$ cat src/rtl/logic_arbiter.sv
// logic_arbiter: round-robin arbiter feeding a one-deep registered bitwise ALU result; res_zero port present when LOGIC_ARB_ZFLAG_EN is defined
module logic_arbiter #(
  parameter int WIDTH = 16,
  parameter int NREQ  = 4
) (
  input  logic                     clk,
  input  logic                     rst_n,
  input  logic [NREQ-1:0]          req_valid,
  output logic [NREQ-1:0]          req_ready,
  input  logic [NREQ*WIDTH-1:0]    req_a,
  input  logic [NREQ*WIDTH-1:0]    req_b,
  input  logic [NREQ*2-1:0]        req_op,
  output logic                     res_valid,
  input  logic                     res_ready,
  output logic [WIDTH-1:0]         res_data,
  output logic [$clog2(NREQ)-1:0]  res_id
`ifdef LOGIC_ARB_ZFLAG_EN
  , output logic                   res_zero
`endif
);
  localparam int IW = $clog2(NREQ);
  typedef enum logic {IDLE, FULL} state_t;
  state_t state_q, state_d;
  logic [IW-1:0] ptr_q, ptr_d, gidx, res_id_q, res_id_d;
  logic [WIDTH-1:0] res_data_q, res_data_d, a, b, alu;
  logic [1:0] op;
  logic found, xfer;
  int k;
  always_comb begin
    found = 1'b0;
    gidx = '0;
    k = 0;
    for (int i = 0; i < NREQ; i++) begin
      k = int'(ptr_q) + i;
      k = k >= NREQ ? k - NREQ : k;
      if (!found && req_valid[IW'(k)]) begin
        found = 1'b1;
        gidx = IW'(k);
      end
    end
  end
  always_comb begin
    a = req_a[gidx*WIDTH +: WIDTH];
    b = req_b[gidx*WIDTH +: WIDTH];
    op = req_op[gidx*2 +: 2];
    alu = op == 2'b00 ? a | b : op == 2'b01 ? a & b : op == 2'b10 ? a ^ b : ~a;
    req_ready = (rst_n && found && (state_q == IDLE || res_ready)) ? NREQ'(1) << gidx : '0;
    xfer = |req_ready;
    state_d = xfer ? FULL : res_ready ? IDLE : state_q;
    ptr_d = xfer ? (gidx == IW'(NREQ-1) ? '0 : gidx + 1'b1) : ptr_q;
    res_data_d = xfer ? alu : res_data_q;
    res_id_d = xfer ? gidx : res_id_q;
  end
  always_ff @(posedge clk or negedge rst_n) begin
    if (!rst_n) begin
      state_q <= IDLE;
      ptr_q <= '0;
      res_data_q <= '0;
      res_id_q <= '0;
    end else begin
      state_q <= state_d;
      ptr_q <= ptr_d;
      res_data_q <= res_data_d;
      res_id_q <= res_id_d;
    end
  end
  assign res_valid = state_q == FULL;
  assign res_data = res_data_q;
  assign res_id = res_id_q;
`ifdef LOGIC_ARB_ZFLAG_EN
  logic zero_q, zero_d;
  assign zero_d = xfer ? ~|alu : zero_q;
  always_ff @(posedge clk or negedge rst_n) begin
    if (!rst_n) zero_q <= 1'b0;
    else zero_q <= zero_d;
  end
  assign res_zero = zero_q;
`endif
endmodule

$ cat config.mk
export PLATFORM = asap7
export DESIGN_NAME = logic_arbiter
export DESIGN_NICKNAME = d
export VERILOG_FILES = /design/src/rtl/logic_arbiter.sv
export SDC_FILE = /design/constraint.sdc
export NUM_CORES = 1
export LEC_CHECK = 0
export ABC_AREA = 1
export BUFFER_PORTS_ARGS = -buffer_cell BUFx4_ASAP7_75t_R
export CAP_MARGIN = 20
export CORE_MARGIN = 1
export CORE_UTILIZATION = 57
export CORNER = TC
export CTS_CLUSTER_DIAMETER = 5
export CTS_CLUSTER_SIZE = 28
export DETAILED_ROUTE_END_ITERATION = 8
export MAX_ROUTING_LAYER = M5
export PLACE_DENSITY = 0.89
export SKIP_CTS_REPAIR_TIMING = 1
export SLEW_MARGIN = 30
export SYNTH_ARGS = -nofsm -noshare
export SYNTH_HDL_FRONTEND = slang
export SYNTH_SLANG_ARGS = --single-unit
$ cat constraint.sdc
# times in ps, capacitances in fF
create_clock -name clk -period 630 [get_ports clk]
set_input_delay 31.5 -clock clk [delete_from_list [all_inputs] [get_ports clk]]
set_output_delay 31.5 -clock clk [all_outputs]
set_load 2 [all_outputs]
==> results of run 1 <==
## flip-flops by register name, summed over array words and instances (netlist names)
signal,count
res_data,16
ptr_q,2
res_id,2
res_valid,1
## cells by family after synthesis
logic type / count (synthesis)
simple gates: 188
compound gates: 228
flops: 21
buf+inv: 177
other cells: 1
xor+xnor: 2
## stage by stage
| stage | utilization (%) | setup WS [ps] |
|---|---|---|
| floorplan | - | 208 |
| global placement | 74.5 | 89.6 |
| detailed placement | 74.5 | 77.2 |
| CTS | 74.9 | 61.8 |
| global route | 75.2 | 33.0 |
| finish | 75.2 | 57.0 |
## Yosys cell counts
cell,number
OAI22x1,1
XNOR2x2,1
NOR2x1,93
BUFx6f,8
NOR3x1,2
INVx2,1
BUFx3,11
AOI21x1,90
DFFASRHQNx1,21
NOR2x2,3
OA21x2,1
NAND2x1,78
XOR2x2,1
AO21x1,3
BUFx12f,1
OAI21x1,132
BUFx2,16
AO221x1,1
INVx1,136
AND3x1,2
AND2x2,4
BUFx5,1
BUFx4f,3
NAND2x2,6
TIEHIx1,1
## critical path, delay by kind of cell (launching register included)
kind / cells / cell delay, ps
AOI/OAI and AO/OA: 3 / 95
buffers and inverters: 5 / 182
DFF: 1 / 106
and+or+nand+nor: 4 / 101
## metal layers
metal  GRT usage (%)  vias to the layer above
M3              26.9                      368
M1                 -                     2218
M2              25.4                     2785
M4              4.37                       87
M6                 -                        0
M7                 -                        -
M5              3.02                        0
## how the worst max path moves through the flow
stage,slack [ps],end,cells past startpoint
finish,57,req_ready[1],12
global route,33,req_ready[1],12
CTS,62,req_ready[1],12
detailed placement,77,res_data[8],13
global placement,90,res_data[14],13
floorplan,208,res_data[10],16
## cell type report
cell class	instances	area share [%]
multi-input combinational	418	55.0
timing repair buffer	182	23.1
sequential	21	9.96
inverter	137	7.51
tap	76	2.77
tie	21	1.15
clock buffer	4	0.529
==> impl_results.md, run 1 <==
* Critical-path top delay cell: DFFASRHQNx1
* Largest net degree at the start of global routing at 55
* Simple-gate area share of the yosys netlist at 27.6%
* Fmax achieved at between 1.5 and 2 GHz
* RSZ-0062 raised after global routing: no
* CP Max Fanout at 26
* Crit share post-route at 91.0%
* # IOs at 166
* Die area at roughly 150 sq um
* Final setup TNS at 0 ps
* GRT overflow at 0
* WP data arrival at about 540 ps
* Clk sink count at 21
* Largest family of logic cells by synthesized area: compound AO/OA/AOI/OAI gates
* Top sig layer: M5
* R2r endpoint: res_data[14]
* Compound-cell area share of the yosys netlist at around 43%
* FF-to-FF path depth at 13
* Final ANT Viol Nets at 0
* FF+latch count, synth at 21
* Via/cell ratio at between 6 and 7
* Layout Cells excl Fill at approximately 860
* Register area at around 8 sq um
* Most frequent cells in the layout: BUFx4, INVx1, OAI21x1, NOR2x1, AOI21x1
* GPL Wtd Cong at 0.605
* Placed cell count at 851
* Hold_sp: res_ready
* Post-synthesis xor/xnor area fraction at less than 1%
* Flop-to-flop setup slack at ~70 ps
* CTS tree: built
* Port buffer count at about 170
* Commonest non-fill, non-tap cell in the layout: BUFx4
* Clock root buffer: BUFx2
* M4 Wirelength at about 180 um
* FF-to-FF Start: ptr_q[0]
* Count of final max-slew check failures at 0
* Hold Slack at a little under 10 ps
* Setup-failing EPs final at 0
* Fill cells at between 500 and 600
* Row count at 38
* Outcome: complete, no violations
* # H-tree levels at 1
* Routed len/inst at around 1.8 um
* CP startpoint kind: flop
* Syn. warnings at 1
* HPWL Detailed at ~1300 um
* Max-Cap Viols at 0
* Multi-input gate area at around 44 sq um
* Wire length on M3 at about 770 um
* Drt first pass iters at 2
* Vias at between 5000 and 6000
* Largest stage delay, worst path at 106 ps
* Die Height at between 10 and 15 um
* First DRT Iteration DRCs at between 70 and 80
* Starting Density at a little under 60%
* Worst-skew pair later-pin latency at around 49 ps
* Routed WL at around 1500 um
* WP data required at between 500 and 600 ps
* DRC viols at 0
* Final min period at roughly 570 ps
* Hold path cells at 3
* CP Class: flop to primary output
* Post-synthesis adder-cell area fraction at 0%
* Final Hold Fails at 0
* WL M2 at about 470 um
* Core area at between 100 and 150 sq um
* Post-Syn Area per Cell at roughly 0.10 sq um
* CTS Buf Count at 3
* Main area contributors after synthesis: OAI21x1, AOI21x1, NOR2x1
* Worst setup path start: ptr_q[0]
* CP Cell Sequence: INVx2, NAND2x1, AOI21x1, INVx1, NAND2x1, OAI21x1, OAI21x1, BUFx3, NOR2x1, INVx1, NOR2x1, BUFx4
* Crit path capture type: primary output
* Clk buf depth at 2
* Nets at between 900 and 1000
* Worst Hold Endpoint: res_valid
* Yosys top cell by area: OAI21x1
* Worst Tran Pin Value at slightly above 200 ps
* Gr usage total at approximately 16%
* Yosys top cell area share at roughly a quarter
* Hold WC Path Type: primary input to flop
* Antenna Cells at 0
* Yosys cell types at 25
* Finished Cell Area at 80.0 sq um
* P&R area growth vs syn at 28.9%
* Fin Clk Skew at between 5 and 6 ps
* Share of cells above drive strength 1 at approximately 26%
* Reg clk slew, reported paths at around 40 ps
* First-pass GRT wire length at roughly 2500 um
* Post-Synthesis Cells at between 600 and 700
* Vias in the first global route at ~5600
* Headroom to the max-slew limit at about 36%
* Die W at between 10 and 15 um
* Placement Cell Area at 79.2 sq um
* Sequential fraction of the synthesis area at 12.8%
* Post-Syn Area at 62.0 sq um
Power of run 1 is not shown: default switching activity piles up to over one toggle a cycle in this logic, so the estimate is an artifact.
==> run 2, diff against run 1 <==
--- a/config.mk
+++ b/config.mk
@@ -8,16 +8,18 @@
 export ABC_AREA = 1
 export BUFFER_PORTS_ARGS = -buffer_cell BUFx4_ASAP7_75t_R
 export CAP_MARGIN = 20
+export CELL_PAD_IN_SITES_DETAIL_PLACEMENT = 0
+export CELL_PAD_IN_SITES_GLOBAL_PLACEMENT = 1
 export CORE_MARGIN = 1
-export CORE_UTILIZATION = 57
+export CORE_UTILIZATION = 41
 export CORNER = TC
 export CTS_CLUSTER_DIAMETER = 5
 export CTS_CLUSTER_SIZE = 28
 export DETAILED_ROUTE_END_ITERATION = 8
 export MAX_ROUTING_LAYER = M5
-export PLACE_DENSITY = 0.89
+export PLACE_DENSITY_LB_ADDON = 0.1
 export SKIP_CTS_REPAIR_TIMING = 1
-export SLEW_MARGIN = 30
+export SLEW_MARGIN = 15
 export SYNTH_ARGS = -nofsm -noshare
 export SYNTH_HDL_FRONTEND = slang
 export SYNTH_SLANG_ARGS = --single-unit
==> run 2 against run 1 <==
  * Utilization is 21 points lower
  * Sequential cell count stayed put
  * Worst setup slack better by 31 ps
  * Die area is 32% higher
  * Routed wire length is 1.6% higher
  * Clock-buffer cell count stayed put
  * Clock skew is 3.0 ps lower
  * Global-route usage is 3.9 points lower
  * Largest cell class unchanged
  * Highest routed layer unchanged
==> impl_results.md, run 2 (synthesis gave the netlist of run 1 again) <==
* Dpl ws at between 80 and 90 ps
* Setup-failing EPs final at 0
* Share of cells above drive strength 1 at about a quarter
* FF-to-FF path depth at 14
* # H-tree levels at 1
* CTS Buf Count at 3
* First-pass GRT wire length at between 2000 and 3000 um
* Final Util at 54.2%
* HPWL Detailed at around 1300 um
* Worst setup path start: ptr_q[0]
* WP data arrival at about 500 ps
* Number of flip-flops in the largest register at 16
* Hold path cells at 3
* WP data required at around 600 ps
* RSZ-0062 raised after global routing: no
* Port buffer count at 165
* Die Height at 14.3 um
* # IOs at approximately 170
* Clock root buffer: BUFx4
* Final Hold Fails at 0
* FF-to-FF Start: ptr_q[0]
* Fmax achieved at between 1.5 and 2 GHz
* Die area at between 200 and 250 sq um
* Clk sink count at 21
* Worst Tran Pin Value at 203 ps
* Crit share post-route at between 80 and 90%
* Hold_sp: res_ready
* Via/cell ratio at between 6 and 7
* Hold WC Path Type: primary input to flop
* Vias at 5360
* Clk buf depth at 2
* GRT overflow at 0
* Worst setup margin at slightly below 90 ps
* Commonest non-fill, non-tap cell in the layout: BUFx4
* P&R area growth vs syn at 30.1%
* Reg clk slew, reported paths at about 24 ps
* Core area at roughly 150 sq um
* Antenna Cells at 0
* Crit path capture type: primary output
* Headroom to the max-slew limit at a little over a third
* GPL Wtd Cong at approximately 0.57
* CTS tree: built
* CP Class: flop to primary output
* Most frequent cells in the layout: BUFx4, INVx1, OAI21x1, NOR2x1, AOI21x1
* Fill cells at roughly 900
* Fin Clk Skew at 2.60 ps
* Flop-to-flop setup slack at 92 ps
* DRC viols at 0
* Drt first pass iters at 2
* Outcome: complete, no violations
* CP startpoint kind: flop
* Nets at 927
* Worst-skew pair later-pin latency at ~53 ps
* CP Max Fanout at 13
* Final ANT Viol Nets at 0
* Vias in the first global route at roughly 5500
* Die W at about 14 um
* CP Cell Sequence: INVx2, NAND2x1, AOI21x1, INVx1, NAND2x1, OAI21x1, OAI21x1, BUFx3, NOR2x1, INVx1, NOR2x1, BUFx4
* Worst Hold Endpoint: res_valid
* Hold Slack at about 7.4 ps
* Count of final max-slew check failures at 0
* Critical-path top delay cell: DFFASRHQNx1
* Max-Cap Viols at 0
* Routed len/inst at ~1.8 um
* Largest stage delay, worst path at 102 ps
* Row count at 45
* Largest net degree at the start of global routing at 71
* Starting Density at between 40% and 50%
* Gr usage total at about an eighth
* R2r endpoint: res_data[15]
* First DRT Iteration DRCs at 71
* Final min period at between 500 and 600 ps
* Final setup TNS at 0 ps
* Routed WL at between 1500 and 2000 um
==> run 2: cell count changes in the layout (fill, tap and decap cells not counted) <==
cell / delta
BUFx4: +3
BUFx2: -2
BUFx24: +1
BUFx10: -1
BUFx3: -1
==> run 2: worst max path at each step <==
stage	slack [ps]	endpoint	cells past startpoint
after floorplan	208	res_data[10]	16
after global placement	102	res_data[12]	13
after detailed placement	82	res_data[12]	13
after CTS	78	res_data[12]	13
after global routing	66	res_data[10]	14
final	88	req_ready[1]	12
==> run 2: final cells by class <==
type	instances	area [sq um]	share of cell area, %
clock buffers	4	0.379	0.470
inverters	137	6.01	7.45
multi-input cells	418	44.0	54.5
tie cells	21	0.919	1.14
repair buffers	182	18.8	23.3
flip-flops and latches	21	7.96	9.87
well taps	90	2.62	3.25
==> run 2: stage by stage <==
stage	cell area, sq um	std cells
after floorplan	62.9	637
after global placement	79.6	864
after detailed placement	79.6	864
after CTS	79.9	868
after global routing	80.7	873
final	80.7	873
==> run 2: critical path: cells and delay by family (launching register included) <==
family	cells	cell delay, ps
AOI/OAI and AO/OA	3	91
DFF	1	102
buffers and inverters	5	166
and+or+nand+nor	4	92
==> run 2: layer usage <==
| layer | vias to the layer above | track usage [%] | wire length, um |
|---|---|---|---|
| M1 | 2218 | - | - |
| M2 | 2784 | 20.7 | 590 |
| M3 | 272 | 18.9 | 754 |
| M4 | 86 | 3.14 | 116 |
| M5 | 0 | 2.87 | 79 |
| M6 | 0 | - | 0 |
| M7 | - | - | 0 |
Power of run 2 is left out for the same reason.
==> run 3, diff against run 2 <==
--- a/config.mk
+++ b/config.mk
@@ -6,7 +6,7 @@
 export NUM_CORES = 1
 export LEC_CHECK = 0
 export ABC_AREA = 1
-export BUFFER_PORTS_ARGS = -buffer_cell BUFx4_ASAP7_75t_R
+export BUFFER_PORTS_ARGS = -buffer_cell BUFx2_ASAP7_75t_R
 export CAP_MARGIN = 20
 export CELL_PAD_IN_SITES_DETAIL_PLACEMENT = 0
 export CELL_PAD_IN_SITES_GLOBAL_PLACEMENT = 1
@@ -23,3 +23,4 @@
 export SYNTH_ARGS = -nofsm -noshare
 export SYNTH_HDL_FRONTEND = slang
 export SYNTH_SLANG_ARGS = --single-unit
+export TNS_END_PERCENT = 20
==> constraint.sdc (replaced) <==
# times in ps, capacitances in fF
create_clock -name clk -period 630 [get_ports clk]
set_input_delay 126 -clock clk [delete_from_list [all_inputs] [get_ports clk]]
set_output_delay 126 -clock clk [all_outputs]
set_load 2 [all_outputs]
==> run 3 against run 2 <==
  * Critical endpoint is now req_ready[2]
  * Highest routed layer unchanged
  * Critical path type unchanged
  * Sequential cell count is the same
  * Register-to-register slack worse by 9.5 ps
  * First-iteration DRC count increased by 7.0%
  * Largest cell class unchanged
  * Non-clock buffer count fell by 2
  * Worst hold slack improved by 56 ps
==> impl_results.md, run 3 (synthesis gave the netlist of run 1 again) <==
* Worst-skew pair later-pin latency at 54 ps
* Routed len/inst at roughly 1.8 um
* WP data arrival at approximately 450 ps
* # H-tree levels at 1
* CP Class: flop to primary output
* P&R area growth vs syn at 21.8%
* Fin Clk Skew at around 3.6 ps
* Worst Tran Pin Value at 205 ps
* Hold WC Path Type: flop to flop
* Final Hold Fails at 0
* CP Max Fanout at 27
* Flop-to-flop setup slack at roughly 83 ps
* R2r endpoint: res_data[8]
* Commonest non-fill, non-tap cell in the layout: BUFx2
* Reg clk slew, reported paths at roughly 26 ps
* Vias at 5354
* Antenna Cells at 0
* CP startpoint kind: flop
* M4 Wirelength at roughly 110 um
* Final ANT Viol Nets at 0
* WP data required at just over 500 ps
* Count of final max-slew check failures at 0
* Port buffer count at 165
* Clk sink count at 21
* GPL Wtd Cong at between 0.5 and 0.6
* Worst Hold Endpoint: res_valid
* Critical-path top delay cell: DFFASRHQNx1
* Die area at 204 sq um
* Largest stage delay, worst path at ~66 ps
* Crit share post-route at between 90% and 100%
* Nets at about 930
* CTS tree: built
* Setup-failing EPs final at 0
* Fill cells at ~900
* Final min period at approximately 570 ps
* Headroom to the max-slew limit at ~36%
* Crit path capture type: primary output
* Final setup TNS at 0 ps
* Clk buf depth at 2
* First DRT Iteration DRCs at between 70 and 80
* Register area at 7.96 sq um
* Largest net degree at the start of global routing at 50
* Row count at 45
* Routed WL at ~1500 um
* Die W at between 10 and 15 um
* Wire length on M3 at 739 um
* # IOs at 166
* FF-to-FF Start: ptr_q[0]
* HPWL Detailed at approximately 1300 um
* Share of cells above drive strength 1 at 25.7%
* Die Height at between 10 and 15 um
* CP Cell Sequence: BUFx3, NAND2x1, AOI21x1, INVx1, NAND2x1, OAI21x1, OAI21x1, BUFx6f, AND3x1, BUFx2
* FF-to-FF path depth at 16
* Placement Cell Area at roughly 75 sq um
* Number of flip-flops in the largest register at 16
* Multi-input gate area at around 44 sq um
* Fmax achieved at ~1.7 GHz
* First-pass GRT wire length at 2550 um
* Hold path cells at 1
* Finished Cell Area at roughly 76 sq um
* Clock root buffer: BUFx4
* Hold_sp: res_valid
* WL M2 at around 600 um
* Gr usage total at roughly 12%
* Max-Cap Viols at 0
* DRC viols at 0
* Vias in the first global route at 5453
* RSZ-0062 raised after global routing: no
* Outcome: complete, no violations
* Via/cell ratio at between 6 and 7
* Core area at roughly 150 sq um
* Starting Density at a little over two fifths
* CTS Buf Count at 3
* Most frequent cells in the layout: BUFx2, INVx1, OAI21x1, NOR2x1, AOI21x1
* Drt first pass iters at 3
* GRT overflow at 0
-- run 3: how the worst max path moves through the flow --
| stage | startpoint | end | slack (ps) | cells past startpoint |
|---|---|---|---|---|
| floorplan | req_valid[2] | req_ready[2] | 121 | 11 |
| global placement | req_valid[2] | res_data[12] | 66 | 16 |
| detailed placement | req_valid[2] | res_data[12] | 60 | 16 |
| CTS | ptr_q[0] | req_ready[0] | 54 | 10 |
| global route | ptr_q[0] | req_ready[0] | 41 | 10 |
| finish | ptr_q[0] | req_ready[2] | 56 | 10 |
-- run 3: area by class of cell --
| class | count | share of cell area, % |
|---|---|---|
| tie | 21 | 1.22 |
| inverter | 137 | 7.95 |
| timing repair buffer | 180 | 17.9 |
| clock buffer | 4 | 0.676 |
| multi-input combinational | 418 | 58.2 |
| tap | 90 | 3.47 |
| sequential | 21 | 10.5 |
-- run 3: critical path: cells and delay by family (launching register included) --
family,cells,cell delay [ps]
AO/OA/AOI/OAI,3,97
AND/OR/NAND/NOR,3,88
flip-flops,1,66
buffers and inverters,4,135
-- run 3: layer usage --
layer	share of wire, %	global-route usage, %
M2	40	21.7
M3	48	18.9
M4	7.2	2.20
M5	4.9	2.57
M6	0	-
M7	0	-
-- run 3: per-stage QoR --
| step | std cells | worst slack (ps) | hold slack (ps) | util (%) |
|---|---|---|---|---|
| after floorplan | 637 | 121 | 61.2 | - |
| after global placement | 867 | 66.3 | 63.1 | 50.4 |
| after detailed placement | 867 | 60.3 | 64.2 | 50.4 |
| after CTS | 871 | 53.9 | 63.5 | 50.7 |
| after global routing | 871 | 41.4 | 64.8 | 50.7 |
| final | 871 | 55.8 | 63.4 | 50.7 |
Power of run 3 is left out for the same reason.
